[src/rtl/periph_trig_pkg.sv]
// Shared types and constants for the peripheral trigger agent and the trigger matrix.
package periph_trig_pkg;

    typedef enum logic [1:0] {
        IDLE    = 2'd0,
        REQ     = 2'd1,
        RELEASE = 2'd2
    } in_state_t;

    typedef enum logic [1:0] {
        OIDLE  = 2'd0,
        ODELAY = 2'd1,
        OACK   = 2'd2
    } out_state_t;

    localparam logic [1:0] HW_TRIG_TYPE = 2'b10;

endpackage

[src/rtl/trig_sync2.sv]
// Two-flop synchronizer with asynchronous active-high reset for single-bit handshake inputs.
module trig_sync2 (
    input  logic clk,
    input  logic rst,
    input  logic d_i,
    output logic q_o
);

    logic meta_q;
    logic sync_q;

    // Two-stage capture chain.
    always_ff @(posedge clk or posedge rst) begin
        if (rst) begin
            meta_q <= 1'b0;
            sync_q <= 1'b0;
        end else begin
            meta_q <= d_i;
            sync_q <= meta_q;
        end
    end

    assign q_o = sync_q;

endmodule

[src/rtl/periph_trig_agent.sv]
// Peripheral trigger endpoint: event pulses -> 4-phase trig_req/trig_ack, plus trigger-out responder.
// Define PERIPH_TRIG_SYNC_EN to pass trig_ack and trig_out_req through 2-flop synchronizers.
module periph_trig_agent
    import periph_trig_pkg::*;
#(
    parameter int CNT_W   = 4,
    parameter int ACK_DLY = 2
) (
    input  logic             clk,
    input  logic             rst,
    input  logic             enable,
    input  logic             evt_pulse,
    output logic             trig_req,
    input  logic             trig_ack,
    input  logic             trig_out_req,
    output logic             trig_out_ack,
    output logic             trig_out_evt,
    output logic [CNT_W-1:0] pend_cnt,
    output logic             ovf_err,
    output logic             proto_err,
    input  logic             clr_err
);

    localparam int               DLY_W    = (ACK_DLY > 1) ? $clog2(ACK_DLY) : 1;
    localparam logic [CNT_W-1:0] CNT_MAX  = {CNT_W{1'b1}};
    localparam logic [CNT_W-1:0] CNT_ONE  = {{(CNT_W-1){1'b0}}, 1'b1};
    localparam logic [DLY_W-1:0] DLY_ONE  = {{(DLY_W-1){1'b0}}, 1'b1};
    localparam logic [DLY_W-1:0] DLY_LOAD = (ACK_DLY > 0) ? DLY_W'(ACK_DLY - 1) : {DLY_W{1'b0}};

    logic ack_s;
    logic oreq_s;

`ifdef PERIPH_TRIG_SYNC_EN
    trig_sync2 u_sync_ack (
        .clk (clk),
        .rst (rst),
        .d_i (trig_ack),
        .q_o (ack_s)
    );

    trig_sync2 u_sync_oreq (
        .clk (clk),
        .rst (rst),
        .d_i (trig_out_req),
        .q_o (oreq_s)
    );
`else
    assign ack_s  = trig_ack;
    assign oreq_s = trig_out_req;
`endif

    in_state_t        in_state_q;
    out_state_t       out_state_q;
    logic             trig_req_q;
    logic             trig_out_ack_q;
    logic             trig_out_evt_q;
    logic [DLY_W-1:0] dly_q;
    logic [CNT_W-1:0] pend_cnt_q, pend_cnt_d;
    logic             ovf_err_q, ovf_err_d;
    logic             proto_err_q, proto_err_d;
    logic             inc_s;
    logic             dec_s;
    logic             ovf_set_s;
    logic             proto_set_s;

    // Pending-count and sticky-error next state; a set on the same edge as clr_err wins.
    always_comb begin
        inc_s       = evt_pulse;
        dec_s       = (in_state_q == REQ) && ack_s;
        pend_cnt_d  = pend_cnt_q;
        ovf_set_s   = 1'b0;
        proto_set_s = (out_state_q == ODELAY) && !oreq_s;
        case ({inc_s, dec_s})
            2'b10: begin
                if (pend_cnt_q == CNT_MAX) begin
                    ovf_set_s = 1'b1;
                end else begin
                    pend_cnt_d = pend_cnt_q + CNT_ONE;
                end
            end
            2'b01:   pend_cnt_d = pend_cnt_q - CNT_ONE;
            default: pend_cnt_d = pend_cnt_q;
        endcase

        if (ovf_set_s) begin
            ovf_err_d = 1'b1;
        end else if (clr_err) begin
            ovf_err_d = 1'b0;
        end else begin
            ovf_err_d = ovf_err_q;
        end

        if (proto_set_s) begin
            proto_err_d = 1'b1;
        end else if (clr_err) begin
            proto_err_d = 1'b0;
        end else begin
            proto_err_d = proto_err_q;
        end
    end

    // Counter and error flag registers.
    always_ff @(posedge clk or posedge rst) begin
        if (rst) begin
            pend_cnt_q  <= {CNT_W{1'b0}};
            ovf_err_q   <= 1'b0;
            proto_err_q <= 1'b0;
        end else begin
            pend_cnt_q  <= pend_cnt_d;
            ovf_err_q   <= ovf_err_d;
            proto_err_q <= proto_err_d;
        end
    end

    // Trigger-in handshake FSM; enable only gates the start of a new request.
    always_ff @(posedge clk or posedge rst) begin
        if (rst) begin
            in_state_q <= IDLE;
            trig_req_q <= 1'b0;
        end else begin
            case (in_state_q)
                IDLE: begin
                    if (enable && (pend_cnt_q != {CNT_W{1'b0}})) begin
                        in_state_q <= REQ;
                        trig_req_q <= 1'b1;
                    end
                end
                REQ: begin
                    if (ack_s) begin
                        in_state_q <= RELEASE;
                        trig_req_q <= 1'b0;
                    end
                end
                RELEASE: begin
                    if (!ack_s) begin
                        in_state_q <= IDLE;
                    end
                end
                default: begin
                    in_state_q <= IDLE;
                    trig_req_q <= 1'b0;
                end
            endcase
        end
    end

    // Trigger-out responder FSM; a request withdrawn before the ack is a protocol error.
    always_ff @(posedge clk or posedge rst) begin
        if (rst) begin
            out_state_q    <= OIDLE;
            trig_out_ack_q <= 1'b0;
            trig_out_evt_q <= 1'b0;
            dly_q          <= {DLY_W{1'b0}};
        end else begin
            trig_out_evt_q <= 1'b0;
            case (out_state_q)
                OIDLE: begin
                    if (oreq_s) begin
                        trig_out_evt_q <= 1'b1;
                        if (ACK_DLY == 0) begin
                            out_state_q    <= OACK;
                            trig_out_ack_q <= 1'b1;
                        end else begin
                            out_state_q <= ODELAY;
                            dly_q       <= DLY_LOAD;
                        end
                    end
                end
                ODELAY: begin
                    if (!oreq_s) begin
                        out_state_q <= OIDLE;
                    end else if (dly_q == {DLY_W{1'b0}}) begin
                        out_state_q    <= OACK;
                        trig_out_ack_q <= 1'b1;
                    end else begin
                        dly_q <= dly_q - DLY_ONE;
                    end
                end
                OACK: begin
                    if (!oreq_s) begin
                        out_state_q    <= OIDLE;
                        trig_out_ack_q <= 1'b0;
                    end
                end
                default: begin
                    out_state_q    <= OIDLE;
                    trig_out_ack_q <= 1'b0;
                end
            endcase
        end
    end

    assign trig_req     = trig_req_q;
    assign trig_out_ack = trig_out_ack_q;
    assign trig_out_evt = trig_out_evt_q;
    assign pend_cnt     = pend_cnt_q;
    assign ovf_err      = ovf_err_q;
    assign proto_err    = proto_err_q;

endmodule

[config.mk]
export PLATFORM = ihp-sg13g2
export DESIGN_NAME = periph_trig_agent
export DESIGN_NICKNAME = d
export VERILOG_FILES = /design/src/rtl/periph_trig_pkg.sv /design/src/rtl/trig_sync2.sv /design/src/rtl/periph_trig_agent.sv
export SDC_FILE = /design/constraint.sdc
export NUM_CORES = 1
export LEC_CHECK = 0
export ABC_AREA = 1
export BUFFER_PORTS_ARGS = -buffer_cell sg13g2_buf_4
export CORE_AREA = 24 24 87 90
export CTS_CLUSTER_DIAMETER = 60
export DETAILED_ROUTE_END_ITERATION = 8
export DIE_AREA = 0 0 111 114
export PLACE_DENSITY_LB_ADDON = 0.3
export SLEW_MARGIN = 10
export SYNTH_ARGS = -nofsm -noshare
export SYNTH_HDL_FRONTEND = slang
export SYNTH_HIERARCHICAL = 1
export SYNTH_SLANG_ARGS = --single-unit
[constraint.sdc]
create_clock -name clk -period 1.16 [get_ports clk]
set_input_delay 0.232 -clock clk [delete_from_list [all_inputs] [get_ports clk]]
set_output_delay 0.232 -clock clk [all_outputs]
set_load 0.03 [all_outputs]
Yosys cells after proc, flatten, opt, wreduce, memory -nomap -nowiden. Cells that the tools add are included.

Add/subtract/negate cells: 3. Equality and inequality tests: 16. Multiplexer cells: 29. Bitwise gates (word level): 2. Reduce and logical (&&, ||, !) cells: 17.

Operator list (count): $ne A2 B2 Y1 const B (8); $mux W1 (15); $mux W2 (7); $pmux W2 S3 (2); $reduce_and A3 Y1 (4); $pmux W4 S2 (1); $reduce_bool A2 Y1 (4); $eq A2 B1 Y1 const B (3); $eq A2 B2 Y1 const B (3); $pmux W1 S3 (2); $add A4 B1 Y4 const B (1); $eq A4 B4 Y1 const B (1); $logic_not A2 Y1 (2); $mux W4 (1); $reduce_and A4 Y1 (1); $reduce_bool A4 Y1 (1); $sub A4 B1 Y4 const B (1); $logic_and A1 B1 Y1 (3); $ne A3 B3 Y1 const B (1); $not A1 Y1 (2); $pmux W1 S2 (1); $reduce_and A2 Y1 (1); $logic_not A1 Y1 (1); $sub A1 B1 Y1 const B (1).

Flip-flop bits (word level): 14. Logic and storage cells: 76.

Logic depth before layout (Yosys ltp).
Depth in word-level cells: 5. Gate-level depth with buffers: 10. Mapped depth without buffers: 10.

Worst setup path before layout. No wires, ideal clock.

Path kind: reg-to-reg. From: reg pend_cnt_q[0] (netlist: pend_cnt[0]). To: reg pend_cnt_q[1] (netlist: pend_cnt[1]). Library setup time: 125 ps. Arrival time: 850 ps. Required time: 1035 ps. Path slack: 185 ps. Stages on the path, launching flop included: 8. Buffers on the path: 0. Cells stage by stage: dfrbpq_1 inv_1 nor3_1 nor2_1 nor2_1 inv_1 nor2_1 a21oi_1.

Word-level cells in the longest chain between the ends: 3.

RTL lines: from (decl) (RTL line periph_trig_agent.sv:58) `logic [CNT_W-1:0] pend_cnt_q, pend_cnt_d;`; from (signal assigned) (RTL line periph_trig_agent.sv:105) `pend_cnt_q <= {CNT_W{1'b0}};`; from (signal assigned) (RTL line periph_trig_agent.sv:109) `pend_cnt_q <= pend_cnt_d;`; $add A4 B1 Y4 or $eq A4 B4 Y1 (tied branches) (RTL line periph_trig_agent.sv:78, periph_trig_agent.sv:75); $mux W4 or $ne A2 B2 Y1 (tied branches); $pmux W4 S2 or $reduce_and A2 Y1 (tied branches).

Parallel ways exist; a longest one is shown, timed or not. The select of a mux whose other input is x is not followed. A chain may end at the register's enable or synchronous reset.

Worst setup path in the final report.
From: reg in_state_q[1]. To: reg pend_cnt_q[3] (netlist: pend_cnt[3]).

Word-level cells in the longest chain between the ends: 5.

RTL lines: from (decl) (RTL line periph_trig_agent.sv:52) `in_state_t in_state_q;`; from (signal assigned) (RTL line periph_trig_agent.sv:118) `in_state_q <= IDLE;`; from (signal assigned) (RTL line periph_trig_agent.sv:124) `in_state_q <= REQ;`; from (signal assigned) (RTL line periph_trig_agent.sv:130) `in_state_q <= RELEASE;`; $eq A2 B1 Y1 (*) (RTL line periph_trig_agent.sv:69) `dec_s = (in_state_q == REQ) && ack_s;`; $logic_and A1 B1 Y1 (*) (RTL line periph_trig_agent.sv:69); $eq A2 B2 Y1 or $eq A2 B1 Y1 (tied branches) (RTL line periph_trig_agent.sv:73) `case ({inc_s, dec_s})`; $ne A2 B2 Y1 (no source line) or $reduce_bool A2 Y1 (tied branches); $reduce_and A2 Y1 (no source line).

Mark *: on every way between the ends. The rest lies on a longest branch, timed or not.

==> impl_metrics.prom <==
# TYPE chip_impl_metric gauge
chip_impl_metric{name="gpl.final_weighted_congestion",unit=""} 0.475
chip_impl_metric{name="power.ir.vdd_worst",unit="mV"} 6.16
chip_impl_metric{name="vias",unit=""} 549
chip_impl_metric{name="post_cts.resized_instances",unit=""} 0
chip_impl_metric{name="drc",unit=""} 0
chip_impl_metric{name="worstPathMaxFanout",unit=""} 5
chip_impl_metric{name="p_switching",unit="uW"} 566
chip_impl_metric{name="yosysSeqAreaShare",unit="%"} 54.4
chip_impl_info{name="grt_most_used_layer",value="Metal2"} 1
chip_impl_info{name="netlist.top_cell.by_area",value="dfrbpq_1"} 1
chip_impl_metric{name="grtUsagemetal4",unit="%"} 0
chip_impl_metric{name="worstSkewPairLatency",unit="ns"} 0.17
chip_impl_metric{name="drv_slew",unit=""} 0
chip_impl_metric{name="relative_max_transition_margin",unit="%"} 92.0
chip_impl_metric{name="synth-seq-cells",unit=""} 14
chip_impl_info{name="most_area_consuming_cells_after_synthesis",value="dfrbpq_1, nand2_1, inv_1"} 1
chip_impl_metric{name="route.final.wire_length",unit="um"} 2010
chip_impl_metric{name="power_report.internal_total",unit="uW"} 1270
chip_impl_metric{name="total_power",unit="uW"} 1840
chip_impl_metric{name="comb_power_share",unit="%"} 37.3
chip_impl_metric{name="power_switching_share",unit="%"} 30.8
chip_impl_metric{name="synth.cell_area",unit="um^2"} 1260
chip_impl_metric{name="numClockSinks",unit=""} 14
chip_impl_metric{name="die_height",unit="um"} 114
chip_impl_metric{name="power.static_leakage",unit="uW"} 0.148
chip_impl_metric{name="final_layout_size_suffix_gt1_share",unit="%"} 21.2
chip_impl_metric{name="coreArea",unit="um^2"} 3800
chip_impl_metric{name="path_clk_slew",unit="ns"} 0.08
chip_impl_metric{name="timing.setup.tns",unit="ns"} 0
chip_impl_metric{name="postLayoutCoreUtil",unit="%"} 40.4
chip_impl_info{name="result_of_the_run",value="finished, final reports clean"} 1
chip_impl_metric{name="preCtsSetupSlack",unit="ns"} 0.101
chip_impl_metric{name="synth_top_area_share",unit="%"} 54.4
chip_impl_metric{name="grt_use_total",unit="%"} 2.40
chip_impl_metric{name="yosysWarningCount",unit=""} 3
chip_impl_metric{name="via_count_of_the_first_global_routing_pass",unit=""} 586
chip_impl_info{name="final_common_cell",value="inv_1"} 1
chip_impl_metric{name="worst_pin_slew",unit="ns"} 0.201
chip_impl_metric{name="cts-buffers-inserted",unit=""} 3
chip_impl_metric{name="cp_data_arrival_time",unit="ns"} 1.07
chip_impl_metric{name="die_outline_area",unit="um^2"} 12700
chip_impl_metric{name="cts_hold_buf",unit=""} 0
chip_impl_metric{name="period_minus_slack",unit="ns"} 1.00
chip_impl_metric{name="power.clock.fraction",unit="%"} 7.7
chip_impl_metric{name="required_worst_endpoint",unit="ns"} 1.22
chip_impl_metric{name="drt_iter0_markers",unit=""} 36
chip_impl_metric{name="finalHoldViolCount",unit=""} 0
chip_impl_info{name="startpoint_type",value="flop"} 1
chip_impl_metric{name="p_per_area",unit="nW/um^2"} 1200
chip_impl_metric{name="cts.path.max_buffers",unit=""} 2
chip_impl_metric{name="largest_net_degree_at_the_start_of_global_routing",unit=""} 9
chip_impl_metric{name="critPathMaxStageDelay",unit="ns"} 0.23
chip_impl_metric{name="via_count_normalized_by_instance_count",unit=""} 5.28
chip_impl_metric{name="globalRouteOverflowTotal",unit=""} 0
chip_impl_metric{name="design.final.nets",unit=""} 113
chip_impl_metric{name="drv_fanout",unit=""} 0
chip_impl_metric{name="total_of_endpoints_with_negative_setup_slack_in_the_final_report",unit=""} 0
chip_impl_metric{name="yosysUniqueCellTypes",unit=""} 15
chip_impl_metric{name="die_width",unit="um"} 111
chip_impl_metric{name="htreeDepth",unit=""} 1
chip_impl_metric{name="post_synth_inst_count",unit=""} 84
chip_impl_metric{name="floorplan.io_pins",unit=""} 16
chip_impl_metric{name="syn2layout_area_growth",unit="%"} 21.9
chip_impl_info{name="ctsRootBufferMaster",value="buf_2"} 1
chip_impl_metric{name="grtUsagemetal3",unit="%"} 3.32
chip_impl_metric{name="timing.max_cap.violations",unit=""} 0
chip_impl_metric{name="timing.hold.ws",unit="ns"} 0.218
chip_impl_info{name="regToRegStartpoint",value="in_state_q[1]"} 1
chip_impl_metric{name="drt_pre_antenna_iters",unit=""} 2
chip_impl_info{name="cp-endpoint",value="pend_cnt[3]"} 1
chip_impl_metric{name="global_route.usage.metal2",unit="%"} 6.75
chip_impl_metric{name="finalClockSkew",unit="ns"} 0.00309
chip_impl_metric{name="fmax",unit="MHz"} 996
chip_impl_info{name="critPathMostFrequentCell",value="nand2_1"} 1
chip_impl_info{name="timing.critical_path.to_type",value="flop"} 1
chip_impl_metric{name="r2r_setup_slack",unit="ns"} 0.16
chip_impl_metric{name="core.rowCount",unit=""} 16
chip_impl_metric{name="antenna_cells",unit=""} 0
chip_impl_metric{name="tapcell.inserted",unit=""} 0
chip_impl_metric{name="buffer_ports.inserted",unit=""} 15
chip_impl_metric{name="syn-num-nets",unit=""} 91
chip_impl_metric{name="wire_per_inst",unit="um"} 19.3
chip_impl_info{name="layout.cells.most_common_list",value="inv_1, buf_4, dfrbpq_1"} 1
chip_impl_metric{name="post-cts-setup-buffer-count",unit=""} 0
chip_impl_metric{name="antenna_violations_before_repair",unit=""} 0
chip_impl_metric{name="initial_cell_density_of_the_core",unit="%"} 33.2
chip_impl_metric{name="postRouteAntennaNets",unit=""} 0
chip_impl_info{name="critical_path.startpoint",value="in_state_q[1]"} 1
chip_impl_info{name="slowest_stage",value="dfrbpq_1"} 1
chip_impl_metric{name="syn_area_per_cell",unit="um^2"} 15.0
chip_impl_info{name="setup.worst_path.class",value="flop to flop"} 1
chip_impl_metric{name="timing.final.ws_setup",unit="ns"} 0.156
chip_impl_metric{name="power.sequential.fraction",unit="%"} 54.9
chip_impl_info{name="worstReg2RegEnd",value="pend_cnt[3]"} 1
chip_impl_info{name="hold_path.class",value="primary input to flop"} 1
chip_impl_info{name="rsz_0062_raised_after_global_routing",value="no"} 1
chip_impl_info{name="critical_path_cell_sequence",value="inv_4, nand3_1, nor2b_2, nor2b_1, o21ai_1, nand2_1, nand2_1, nand2_1, nand2_1"} 1
chip_impl_metric{name="fin_crit_sh",unit="%"} 86.5
chip_impl_metric{name="r2r_cell_count",unit=""} 9
chip_impl_info{name="tritoncts_clock_tree",value="built"} 1
chip_impl_metric{name="global_route_wire_length_before_repair",unit="um"} 3330
worst max-delay path, delay by kind of cell, from the launching register on:
| kind | cells | cell delay [ns] |
|---|---|---|
| compound gates | 1 | 0.09 |
| buf+inv | 1 | 0.04 |
| flops | 1 | 0.23 |
| simple gates | 7 | 0.53 |
cell families (layout without fill, tap and decap cells):
kind of cell | after synthesis | in the layout | share of synthesized area (%)
compound gates | 15 | 15 | 11.1
xor+xnor | 4 | 4 | 4.60
buf+inv | 18 | 38 | 8.63
flops | 14 | 14 | 54.4
simple gates | 33 | 33 | 21.3
power groups by stage:
stage | Clock (uW) | Sequential [uW] | Combinational (uW)
floorplan | 0 | 1130 | 328
global placement | 0 | 1020 | 691
detailed placement | 0 | 1030 | 694
CTS | 149 | 1010 | 698
global route | 167 | 1030 | 761
finish | 142 | 1010 | 685
cells in the mapped netlist:
library cell and n:
inv_1 16, dfrbpq_1 14, nand2_1 13, a21oi_1 9, nor2_1 8, nand3_1 5, o21ai_1 5, xnor2_1 4
inv_4 2, nand2b_1 2, nand4_1 2, a21o_1 1, nor2b_1 1, nor2b_2 1, nor3_1 1
area by class of cell:
type / count / area, um^2
Inverter: 18 / 109
Clock buffer: 3 / 27.2
Fill cell: 247 / 2270
Timing Repair Buffer: 17 / 249
Multi-Input combinational cell: 52 / 466
Sequential cell: 14 / 686
routing by layer:
layer	wire length [um]	part of all wire (%)
Metal2	1200	60
Metal5	0	0
Metal4	28	1.4
Metal3	785	39
registers in the layout, indices dropped and copies added (netlist names):
name / count
ovf_err: 1
trig_out_evt: 1
dly_q: 1
trig_req: 1
in_state_q: 2
trig_out_ack: 1
out_state_q: 2
pend_cnt: 4
proto_err: 1
stage by stage:
step | cells | cell area (um^2)
after floorplan | 84 | 1260
after global placement | 101 | 1510
after detailed placement | 101 | 1510
after CTS | 104 | 1540
after global routing | 104 | 1540
final | 104 | 1540
worst min-delay path by stage:
stage / startpoint / slack [ns] / endpoint / depth (start not counted)
2_1_floorplan: out_state_q[0] / 0.28 / trig_out_evt / 1
3_3_place_gp: proto_err / 0.28 / proto_err / 2
3_5_place_dp: proto_err / 0.29 / proto_err / 2
4_1_cts: trig_out_req / 0.21 / proto_err / 2
5_1_grt: trig_out_req / 0.20 / proto_err / 2
6_report: trig_out_req / 0.22 / proto_err / 2
Note: power is estimated with default switching activity, not from simulation.
